### config.mk
export PLATFORM = asap7
export DESIGN_NAME = mem_access_unit
export DESIGN_NICKNAME = d
export VERILOG_FILES = /design/src/rtl/mem_access_unit.sv
export SDC_FILE = /design/constraint.sdc
export NUM_CORES = 1
export LEC_CHECK = 0
export BUFFER_PORTS_ARGS = -buffer_cell BUFx2_ASAP7_75t_R
export CAP_MARGIN = 30
export CELL_PAD_IN_SITES_DETAIL_PLACEMENT = 1
export CELL_PAD_IN_SITES_GLOBAL_PLACEMENT = 1
export CORE_MARGIN = 1.2
export CORE_UTILIZATION = 37
export CORNER = WC
export DETAILED_ROUTE_END_ITERATION = 10
export PLACE_DENSITY = 0.81
export SYNTH_ARGS = -nofsm -noshare
export SYNTH_HDL_FRONTEND = slang
export SYNTH_SLANG_ARGS = --single-unit
export TNS_END_PERCENT = 1
### constraint.sdc
# times in ps, capacitances in fF
create_clock -name clk -period 390 [get_ports clk]
set_input_delay 78 -clock clk [delete_from_list [all_inputs] [get_ports clk]]
set_output_delay 78 -clock clk [all_outputs]
set_load 1 [all_outputs]
### src/rtl/mem_access_unit.sv
// rtl/mem_access_unit.sv - LC-3b MEM-stage sequencer for one or two chained data-memory accesses.
// Optional misaligned-word flag enabled by defining MAU_ALIGN_CHECK_EN.
module mem_access_unit (
   input  logic        clk,
   input  logic        rst,
   input  logic        start,
   input  logic [3:0]  opcode,
   input  logic [1:0]  acc_count,
   input  logic [15:0] addr,
   input  logic [15:0] store_data,
   input  logic        dmem_resp,
   input  logic [15:0] dmem_rdata,
   output logic        dmem_read,
   output logic        dmem_write,
   output logic [15:0] dmem_address,
   output logic [15:0] dmem_wdata,
   output logic [1:0]  dmem_byte_enable,
   output logic        stall,
   output logic        done,
   output logic [15:0] load_data,
   output logic        misalign
);

   localparam logic [3:0] OP_LDB = 4'h2;
   localparam logic [3:0] OP_STB = 4'h3;
   localparam logic [3:0] OP_LDR = 4'h6;
   localparam logic [3:0] OP_STR = 4'h7;
   localparam logic [3:0] OP_LDI = 4'hA;
   localparam logic [3:0] OP_STI = 4'hB;

   typedef enum logic [1:0] {IDLE, ACC1, ACC2, DONE} state_t;

   state_t      state_q, state_d;
   logic [3:0]  op_q, op_d;
   logic [15:0] sd_q, sd_d;
   logic        sel_q, sel_d;
   logic        two_q, two_d;
   logic        rd_q, rd_d;
   logic        wr_q, wr_d;
   logic [15:0] daddr_q, daddr_d;
   logic [15:0] wdata_q, wdata_d;
   logic [1:0]  be_q, be_d;
   logic        done_q, done_d;
   logic [15:0] ldata_q, ldata_d;

   always_ff @(posedge clk) begin
      if (rst) begin
         state_q <= IDLE;
         op_q    <= 4'h0;
         sd_q    <= 16'h0;
         sel_q   <= 1'b0;
         two_q   <= 1'b0;
         rd_q    <= 1'b0;
         wr_q    <= 1'b0;
         daddr_q <= 16'h0;
         wdata_q <= 16'h0;
         be_q    <= 2'b00;
         done_q  <= 1'b0;
         ldata_q <= 16'h0;
      end else begin
         state_q <= state_d;
         op_q    <= op_d;
         sd_q    <= sd_d;
         sel_q   <= sel_d;
         two_q   <= two_d;
         rd_q    <= rd_d;
         wr_q    <= wr_d;
         daddr_q <= daddr_d;
         wdata_q <= wdata_d;
         be_q    <= be_d;
         done_q  <= done_d;
         ldata_q <= ldata_d;
      end
   end

   always_comb begin
      state_d = state_q;
      op_d    = op_q;
      sd_d    = sd_q;
      sel_d   = sel_q;
      two_d   = two_q;
      rd_d    = rd_q;
      wr_d    = wr_q;
      daddr_d = daddr_q;
      wdata_d = wdata_q;
      be_d    = be_q;
      done_d  = 1'b0;
      ldata_d = ldata_q;
      unique case (state_q)
         IDLE: begin
            if (start) begin
               state_d = ACC1;
               op_d    = opcode;
               sd_d    = store_data;
               sel_d   = addr[0];
               two_d   = (acc_count == 2'b10);
               wr_d    = (opcode == OP_STR) || (opcode == OP_STB);
               rd_d    = !((opcode == OP_STR) || (opcode == OP_STB));
               daddr_d = {addr[15:1], 1'b0};
               if (opcode == OP_STB) begin
                  wdata_d = {store_data[7:0], store_data[7:0]};
                  be_d    = addr[0] ? 2'b10 : 2'b01;
               end else begin
                  wdata_d = store_data;
                  be_d    = 2'b11;
               end
            end
         end
         ACC1: begin
            if (dmem_resp) begin
               rd_d = 1'b0;
               wr_d = 1'b0;
               if (!start) begin
                  state_d = IDLE;
               end else if (two_q) begin
                  // Pointer fetched: chain straight into the second access.
                  state_d = ACC2;
                  rd_d    = (op_q == OP_LDI);
                  wr_d    = (op_q == OP_STI);
                  daddr_d = {dmem_rdata[15:1], 1'b0};
                  wdata_d = sd_q;
                  be_d    = 2'b11;
               end else begin
                  state_d = DONE;
                  done_d  = 1'b1;
                  if (op_q == OP_LDB)
                     ldata_d = {8'h00, sel_q ? dmem_rdata[15:8] : dmem_rdata[7:0]};
                  else
                     ldata_d = dmem_rdata;
               end
            end
         end
         ACC2: begin
            if (dmem_resp) begin
               rd_d = 1'b0;
               wr_d = 1'b0;
               if (start) begin
                  state_d = DONE;
                  done_d  = 1'b1;
                  ldata_d = dmem_rdata;
               end else begin
                  state_d = IDLE;
               end
            end
         end
         DONE: state_d = IDLE;
         default: state_d = IDLE;
      endcase
   end

`ifdef MAU_ALIGN_CHECK_EN
   logic mis_acc_q, mis_acc_d;
   logic mis_q, mis_d;

   always_ff @(posedge clk) begin
      if (rst) begin
         mis_acc_q <= 1'b0;
         mis_q     <= 1'b0;
      end else begin
         mis_acc_q <= mis_acc_d;
         mis_q     <= mis_d;
      end
   end

   // Accumulate over the effective address and, for LDI/STI, the fetched pointer.
   always_comb begin
      mis_acc_d = mis_acc_q;
      if (state_q == IDLE && start)
         mis_acc_d = addr[0] && ((opcode == OP_LDR) || (opcode == OP_STR) ||
                                 (opcode == OP_LDI) || (opcode == OP_STI));
      else if (state_q == ACC1 && dmem_resp && two_q)
         mis_acc_d = mis_acc_q | dmem_rdata[0];
      mis_d = done_d & mis_acc_q;
   end

   assign misalign = mis_q;
`else
   assign misalign = 1'b0;
`endif

   assign dmem_read        = rd_q;
   assign dmem_write       = wr_q;
   assign dmem_address     = daddr_q;
   assign dmem_wdata       = wdata_q;
   assign dmem_byte_enable = be_q;
   assign done             = done_q;
   assign load_data        = ldata_q;
   assign stall            = start & (state_q != DONE);

endmodule
==> results of run 1 <==
## how the worst max path moves through the flow
stage                          start  slack (ps)               end  cells after the start
after floorplan           state_q[1]           5         dmem_read                      7
after global placement    state_q[1]         0.5   dmem_address[9]                      6
after detailed placement  state_q[1]          -5  dmem_address[10]                      6
after CTS                 state_q[1]        -0.5  dmem_address[10]                      6
after global routing      state_q[1]         -11             stall                      3
final                     state_q[1]           1             stall                      3
## worst register-to-register path, delay by kind of cell, from the launching register on
kind                   cells  stage delay [ps]
buffers and inverters      2              101
AO/OA/AOI/OAI              1               53
flip-flops                 1              104
AND/OR/NAND/NOR            3              118
## power by group through the flow
stage                     clock network [uW]  logic (uW)  registers (uW)
after floorplan                            0        77.7             211
final                                    153        95.6             205
after global placement                     0        92.7             212
after CTS                                154        95.3             205
after global routing                     160         101             205
after detailed placement                   0        94.0             212
## cells in the mapped netlist (10+ instances only)
master,count,area share (%)
INVx1,77,5.7
DFFHQNx1,76,37
BUFx2,73,9.0
OA211x2,55,11
AO21x1,35,5.2
OA21x2,29,5.0
AND3x1,27,4.0
AND2x2,25,3.7
NAND2x1,19,2.8
AO32x1,12,2.4
OR2x2,12,1.8
BUFx3,11,1.6
AND4x1,10,1.7
OR3x1,10,1.5
## registers in the layout (all words and copies together), names as in the netlist
register          flops
dmem_read             1
dmem_byte_enable      2
load_data            16
dmem_address         15
op_q                  4
state_q               2
sd_q                 16
two_q                 1
dmem_write            1
sel_q                 1
dmem_wdata           16
done                  1
## per-stage QoR
stage | hold slack (ps) | std cells
finish | 19.8 | 662
global route | 18.8 | 662
CTS | 19.5 | 660
detailed placement | 84.8 | 641
global placement | 85.8 | 641
floorplan | 82.5 | 505
## cell families (layout without fill, tap and decap cells)
group,Yosys count,in the layout,share of synthesized area (%)
DFF,76,76,37.5
AOI/OAI and AO/OA,148,149,27.9
and+or+nand+nor,114,114,17.3
other,1,2,0.0740
buffers and inverters,165,229,17.2
## final cells by class
class | count | area share [%]
tie | 2 | 0.128
multi-input combinational | 263 | 39.5
clock inverter | 4 | 0.599
sequential | 76 | 32.5
inverter | 78 | 5.07
tap | 92 | 3.94
clock buffer | 12 | 2.80
timing repair buffer | 135 | 15.4
## layer usage
layer | global-route usage (%) | vias up | wire length, um
M2 | 17.4 | 2419 | 606
M4 | 2.95 | 67 | 127
M5 | 2.96 | 0 | 66
M1 | - | 1780 | -
M6 | 0 | 0 | 0
M7 | 0 | - | 0
M3 | 14.9 | 282 | 680
## what timing repair did
action                     CTS  global route
setup buffers                4             1
pin swaps                    0             2
resized for setup            6             5
gates cloned                 0             1
setup endpoints to repair    7            31
==> summary.md, run 1 <==
| Metric | Value |
|---|---|
| Status | finished clean |
| R2r worst-path depth | 6 |
| Residual DRC | 0 |
| Routability Congestion | about 0.56 |
| Vias in the first global route | approximately 4400 |
| Max Buffers Root-to-Sink | 2 |
| Setup Total Neg Slack | 0 ps |
| Synth-to-Final Area Change | 15.3% |
| Post-DP Area | about 65 um2 |
| Core Box Area | ~160 um2 |
| Synth Register Bits | 76 |
| Fraction of layout cells with a size suffix above 1 | approximately half |
| Max_cap viols | 0 |
| CTS Buf Count | 9 |
| Global-route wire length before repair | approximately 2.3 mm |
| Slew Viols, Final | 0 |
| RSZ-0062 raised after global routing | yes |
| Die height | 15.0 um |
| Maximum clock rate | around 2600 MHz |
| FF/Latch Area | 22.2 um2 |
| Final ANT Viol Nets | 0 |
| Crit. End Element | primary output |
| Clk root buf | BUFx4 |
| Mapped Avg Cell Area | about 0.12 um2 |
| Slowest CP cell | DFFHQNx2 |
| Hold path depth | 2 |
| Setup ws final | ~1.5 ps |
| Largest net degree at the start of global routing | 34 |
| TritonRoute pass-1 iters | 4 |
| Sw frac | between 20% and 30% |
| Gr usage total | 7.82% |
| Final Setup Violations | 0 |
| Hold Buf Count CTS | 0 |
| Via density | ~6.9 |
| Worst min path class | input port to flop |
| Final Power | 453 uW |
| GRT Residual Overflow | 0 |
| Most frequent cells in the layout | BUFx2 (120), INVx1 (76), DFFHQNx1 (75) |
| Post-route cell area | between 60 and 70 um2 |
| Dpl hpwl | 1.12 mm |
| Commonest non-fill, non-tap cell in the layout | BUFx2 |
| Initial DRC Count | between 100 and 150 |
| R2R Path Start | state_q[1] |
| Area of the multi-input gates | about 27 um2 |
| CP Cell Sequence | BUFx6f -> OA21x2 -> BUFx3 |
| Sequential Power Share | between 40% and 50% |
| Sequential share of the synthesized area | a little under two fifths |
| Pint | 330 uW |
| # rows | 46 |
| Crit Path Class | flop to primary output |
| Total Wirelength | between 1 and 1.5 mm |
| Switching Power | roughly 120 uW |
| Worst Tran Pin Value | around 130 ps |
| Hold endpoint | dmem_wdata[2] |
| I/O pin cnt | 113 |
| CP arrival | about 310 ps |
| DIE AREA | 226 um2 |
| CTS tree | done |
| CP top delay family | flip-flops |
| CP peak stage delay | between 100 and 150 ps |
| Period Utilization, post-route | between 90% and 100% |
| CP Launch Type | flop |
| CTS Sinks | 76 |
| Post-synthesis cell type count | 24 |
| Clock network power share | 33.8% |
| Reg2reg end | dmem_address[10] |
| DR vias | 4548 |
| DP Worst Slack | -5.01 ps |
| Ys flop type | DFFHQNx1 |
| Worst vdd ir | ~1.9 mV |
| Comb pwr share | 21.1% |
| Worst-skew pair later-pin latency | about 95 ps |
| Post-synth ARST share | 0% |
| Hold path start | rst |
| Min cycle time layout | 389 ps |
| CTS H-tree depth | 3 |
| Leak pwr | between 0.8 and 0.9 uW |
| Final hold vios | 0 |
| Power Density | between 6000 and 7000 mW/mm2 |
| Mapped Area | 59.1 um2 |
| Finished Core Util | between 40% and 50% |
| Worst slew margin | 59.1% |
| CP required | around 310 ps |
| Starting density of the core | a little under two fifths |
| Syn. warnings | 1 |
| Worst Clk Skew | 6.75 ps |
| Reg2reg setup slack | roughly 9.0 ps |
| Clock-pin slew on the worst setup and hold paths | between 40 and 50 ps |
| Horiz. Die Dim | 15.0 um |
| Antenna diodes | 0 |
| Synth Instances | ~500 |
| Final nets | between 600 and 700 |
| Layout filler cell count | approximately 1000 |
| Drt wl/cell | ~2.2 um |
| I/O Buffers | 110 |
| Worst-path fanout max | 4 |
| CP bufs+invs | 2 |
Power figures use the tool's default switching activity.
==> inputs of run 2 (changes only) <==
--- a/config.mk
+++ b/config.mk
@@ -13,6 +13,7 @@
 export CORE_UTILIZATION = 37
 export CORNER = WC
 export DETAILED_ROUTE_END_ITERATION = 10
+export MAX_ROUTING_LAYER = M5
 export PLACE_DENSITY = 0.81
 export SYNTH_ARGS = -nofsm -noshare
 export SYNTH_HDL_FRONTEND = slang
==> run 2 against run 1 <==
Highest routed layer unchanged. Largest power group unchanged. Maximum frequency up 0.14%. Sequential share of layout area up 0.13 points. Via count down 1.4%. Global-route usage up 2.3 points. Combinational power down 1%. Register-to-register slack worse by 3 ps. First-iteration DRC count up 21%. Power up 1.9%. Critical path depth unchanged. Clock skew down 0.53 ps. Clock power up 7%. Hold slack better by 1.2 ps.
==> summary.md, run 2 (synthesis gave the netlist of run 1 again) <==
| Metric | Value |
|---|---|
| Status | finished clean |
| Drt wl/cell | 2.18 um |
| Routability Congestion | 0.617 |
| Final nets | slightly above 600 |
| GRT Residual Overflow | 0 |
| Core Box Area | around 160 um2 |
| Max Buffers Root-to-Sink | 2 |
| Slew Viols, Final | 0 |
| DP Worst Slack | -5.57 ps |
| Global-route wire length before repair | between 2 and 2.5 mm |
| Min cycle time layout | around 390 ps |
| Final hold vios | 0 |
| CTS H-tree depth | 3 |
| WL M4 | 127 um |
| Worst min path class | input port to flop |
| CTS tree | done |
| CTS Sinks | 76 |
| Slowest CP cell | DFFHQNx2 |
| # rows | between 40 and 50 |
| Largest net degree at the start of global routing | 34 |
| Finished Core Util | about 43% |
| Dpl hpwl | around 1.1 mm |
| CP top delay family | flip-flops |
| Final ANT Viol Nets | 0 |
| Worst-skew pair later-pin latency | between 90 and 100 ps |
| Worst Tran Pin Value | between 100 and 150 ps |
| Residual DRC | 0 |
| Initial DRC Count | 139 |
| Layout filler cell count | around 1100 |
| I/O Buffers | 110 |
| I/O pin cnt | ~110 |
| Setup Total Neg Slack | 0 ps |
| Reg2reg end | load_data[13] |
| Most frequent cells in the layout | BUFx2 (117), INVx1 (76), DFFHQNx1 (75) |
| Via density | roughly 6.8 |
| Worst Clk Skew | slightly above 6 ps |
| Leak pwr | about 0.85 uW |
| Horiz. Die Dim | ~15 um |
| CP Cell Sequence | BUFx6f -> OA21x2 -> BUFx3 |
| Worst-path fanout max | 5 |
| Synth-to-Final Area Change | 14.8% |
| Period Utilization, post-route | slightly below 100% |
| Max_cap viols | 0 |
| Clock-pin slew on the worst setup and hold paths | ~39 ps |
| M3 Routed Length | roughly 650 um |
| Crit Path Class | flop to primary output |
| Gr usage total | 10.1% |
| Final Setup Violations | 0 |
| CP bufs+invs | 2 |
| Total Wirelength | 1.44 mm |
| DIE AREA | ~230 um2 |
| Maximum clock rate | around 2600 MHz |
| R2R Path Start | state_q[0] |
| M2 wire length | ~580 um |
| Vias in the first global route | around 4500 |
| Worst vdd ir | between 2 and 2.5 mV |
| DR vias | between 4000 and 5000 |
| Antenna diodes | 0 |
| Reg2reg setup slack | roughly 6.3 ps |
| Setup ws final | about 2.0 ps |
| CP peak stage delay | between 100 and 150 ps |
| CP Launch Type | flop |
| CP required | 312 ps |
| Starting density of the core | a little under two fifths |
| Cell depth of the worst setup path | 3 |
| Commonest non-fill, non-tap cell in the layout | BUFx2 |
| Power Density | approximately 7000 mW/mm2 |
| TritonRoute pass-1 iters | 4 |
| Die height | roughly 15 um |
| Fraction of layout cells with a size suffix above 1 | between 40% and 50% |
| Setup crit end | stall |
| Crit path from | state_q[1] |
| Worst hold slack | 21.1 ps |
| CP arrival | between 300 and 400 ps |
| Worst slew margin | roughly three fifths |
| Crit. End Element | primary output |
| R2r worst-path depth | 6 |
| CTS Buf Count | 9 |
| RSZ-0062 raised after global routing | yes |
| Clk root buf | BUFx4 |
run 2: cell types whose count changed in the layout (fill, tap and decap cells not counted), sizes merged:
cell,change
OA21,-1
BUF,-1
INV,-2
run 2: where the power goes:
part | internal (uW) | leakage [uW] | switching (uW)
Combinational | 49.3 | 0.589 | 44.7
Sequential | 199 | 0.209 | 5.55
Clock | 95.2 | 0.0479 | 67.7
Total | 343 | 0.846 | 118
run 2: worst min-delay path by stage:
stage                               end          start  slack, ps  depth (start not counted)
after global routing      dmem_wdata[2]            rst         19                          2
after global placement    dmem_wdata[1]  dmem_wdata[1]         86                          1
after CTS                 dmem_wdata[3]            rst         19                          2
after detailed placement  dmem_wdata[3]  dmem_wdata[3]         85                          1
after floorplan           dmem_wdata[0]  dmem_wdata[0]         82                          1
final                     dmem_wdata[0]            rst         21                          2
run 2: final cells by class:
class	count	area, um2	area share (%)
Multi-Input combinational cell	262	26.7	39.4
Sequential cell	76	22.2	32.7
Timing Repair Buffer	132	10.2	15.1
Inverter	78	3.46	5.09
Tap cell	92	2.68	3.95
Clock buffer	14	2.32	3.42
Clock inverter	2	0.175	0.258
Tie cell	2	0.0875	0.129
run 2: metrics by stage:
| step | total power (uW) | area (um2) | cells |
|---|---|---|---|
| detailed placement | 306 | 65.1 | 641 |
| finish | 462 | 67.9 | 658 |
| global placement | 305 | 65.1 | 641 |
| global route | 475 | 67.9 | 658 |
| floorplan | 289 | 59.2 | 505 |
| CTS | 463 | 67.6 | 657 |
run 2: layer usage:
layer / up-vias / part of all wire [%] / track usage [%]
M1: 1770 / - / -
M2: 2357 / 41 / 17.2
M3: 275 / 45 / 14.5
M4: 84 / 8.8 / 2.93
M5: 0 / 5.4 / 3.58
M6: 0 / 0 / -
M7: - / 0 / -
run 2: repair_timing:
item | 4_1_cts | 5_1_grt
setup endpoints to repair | 6 | 36
endpoints found under the hold margin | 0 | 0
resized for setup | 2 | 8
setup buffers | 1 | 1
hold buffers | 0 | 0
pin swaps | 0 | 6
==> inputs of run 3 (changes only) <==
--- a/config.mk
+++ b/config.mk
@@ -12,6 +12,7 @@
 export CORE_MARGIN = 1.2
 export CORE_UTILIZATION = 37
 export CORNER = WC
+export CTS_BUF_LIST = BUFx4_ASAP7_75t_R BUFx8_ASAP7_75t_R BUFx16f_ASAP7_75t_R
 export DETAILED_ROUTE_END_ITERATION = 10
 export MAX_ROUTING_LAYER = M5
 export PLACE_DENSITY = 0.81
==> run 3 against run 2 <==
Register-to-register slack better by 3 ps. Combinational power up 0.6%. Final area down 0.67%. Cell count unchanged. First-iteration DRC count is 5.8% lower. Global-route usage about the same. Critical path depth unchanged. Via count is 2.0% higher. Sequential share of layout area up 0.22 points. Clock power decreased by 16%. Core utilization is 0.29 points lower. Die area unchanged. Critical endpoint unchanged. Largest power group unchanged.
==> summary.md, run 3 (synthesis gave the netlist of run 1 again) <==
| Metric | Value |
|---|---|
| Status | finished clean |
| Finished Core Util | a little over two fifths |
| CP required | 312 ps |
| Die height | between 15 and 20 um |
| Min cycle time layout | approximately 390 ps |
| TritonRoute pass-1 iters | 4 |
| Final nets | 619 |
| Initial DRC Count | approximately 130 |
| GRT Residual Overflow | 0 |
| Final hold vios | 0 |
| Residual DRC | 0 |
| Worst-path fanout max | 6 |
| I/O pin cnt | 113 |
| CP arrival | approximately 310 ps |
| Setup ws final | between 1 and 1.5 ps |
| M3 Routed Length | 660 um |
| Routability Congestion | a little over 0.6 |
| CP top delay family | flip-flops |
| CTS tree | done |
| I/O Buffers | 110 |
| Worst Tran Pin Value | approximately 130 ps |
| CP Cell Sequence | BUFx6f -> OA21x2 -> BUFx3 |
| DIE AREA | 226 um2 |
| Core Box Area | around 160 um2 |
| Global-route wire length before repair | 2.25 mm |
| RSZ-0062 raised after global routing | yes |
| Starting density of the core | between 30% and 40% |
| Total Wirelength | 1.48 mm |
| Slowest CP cell | DFFHQNx2 |
| Horiz. Die Dim | 15.0 um |
| Worst slew margin | between 50 and 60% |
| Max Buffers Root-to-Sink | 2 |
| DP Worst Slack | -5.57 ps |
| Clock-pin slew on the worst setup and hold paths | approximately 39 ps |
| CP bufs+invs | 2 |
| Dpl hpwl | 1.11 mm |
| Worst Clk Skew | roughly 6 ps |
| # rows | 46 |
| CTS Sinks | 76 |
| Leak pwr | about 0.83 uW |
| M2 wire length | approximately 600 um |
| Clk root buf | BUFx4 |
| DR vias | 4574 |
| CTS H-tree depth | 3 |
| Final Non-Filler Cells | approximately 660 |
| Crit Path Class | flop to primary output |
| Final Power | between 400 and 500 uW |
| CP Launch Type | flop |
| CTS Buf Count | 9 |
| WL M4 | approximately 140 um |
| Worst-skew pair later-pin latency | ~94 ps |
| Final Setup Violations | 0 |
| Drt wl/cell | ~2.2 um |
| Fraction of layout cells with a size suffix above 1 | between 40 and 50% |
| Via density | 6.95 |
| Power Density | roughly 6500 mW/mm2 |
| Max layer used | M5 |
| Gr usage total | about a tenth |
| Most frequent cells in the layout | BUFx2 (117), INVx1 (76), DFFHQNx1 (75) |
| Commonest non-fill, non-tap cell in the layout | BUFx2 |
| CP peak stage delay | 112 ps |
| Dpl cells | approximately 640 |
| Period Utilization, post-route | between 90% and 100% |
| Max_cap viols | 0 |
| Worst min path class | input port to flop |
| Maximum clock rate | between 2000 and 3000 MHz |
| Vias in the first global route | 4458 |
| Synth-to-Final Area Change | 14.0% |
| Slew Viols, Final | 0 |
| Worst vdd ir | 2.04 mV |
| Final ANT Viol Nets | 0 |
| Largest net degree at the start of global routing | 34 |
| Setup Total Neg Slack | 0 ps |
| Antenna diodes | 0 |
| Crit. End Element | primary output |
[run 3: path summary, 6_finish.rpt]
kind	startpoint	end	slack [ps]	cells past startpoint
worst max-delay path	state_q[1]	stall	1	3
worst min-delay path	rst	dmem_wdata[3]	22	2
worst max register to register	state_q[1]	dmem_address[9]	9	6
worst min register to register	dmem_wdata[5]	dmem_wdata[5]	86	1
[run 3: final cells by class]
cell class	instances	area (um2)
tap	92	2.68
timing repair buffer	131	10.1
clock buffer	12	1.74
fill	1051	88.9
clock inverter	4	0.292
tie	2	0.0875
sequential	76	22.2
multi-input combinational	263	26.8
inverter	78	3.46
[run 3: stage by stage]
step                      cell area [um2]  hold WS (ps)
after floorplan                      59.2          82.5
after global placement               65.1          85.8
after detailed placement             65.1          85.1
after CTS                            67.2          20.3
after global routing                 67.4          21.1
final                                67.4          21.7
[run 3: what timing repair did]
item                                   in CTS  in global routing
gates resized for setup                     6                  4
setup buffers                               1                  0
hold buffers                                0                  0
cloned                                      0                  1
setup endpoints to repair                   6                 27
pin swaps                                   0                  2
endpoints found under the hold margin       0                  0
[run 3: report_power, final]
group / switching, uW / internal [uW] / leakage [uW]
Combinational: 45.4 / 49.3 / 0.589
Clock: 67.4 / 69.4 / 0.0365
Sequential: 5.56 / 199 / 0.209
[run 3: layer usage]
metal  vias to the layer above  GRT usage (%)
M1                        1772              -
M7                           -              -
M5                           0           3.20
M4                          78           2.96
M3                         296           14.6
M6                           0              -
M2                        2428           17.3
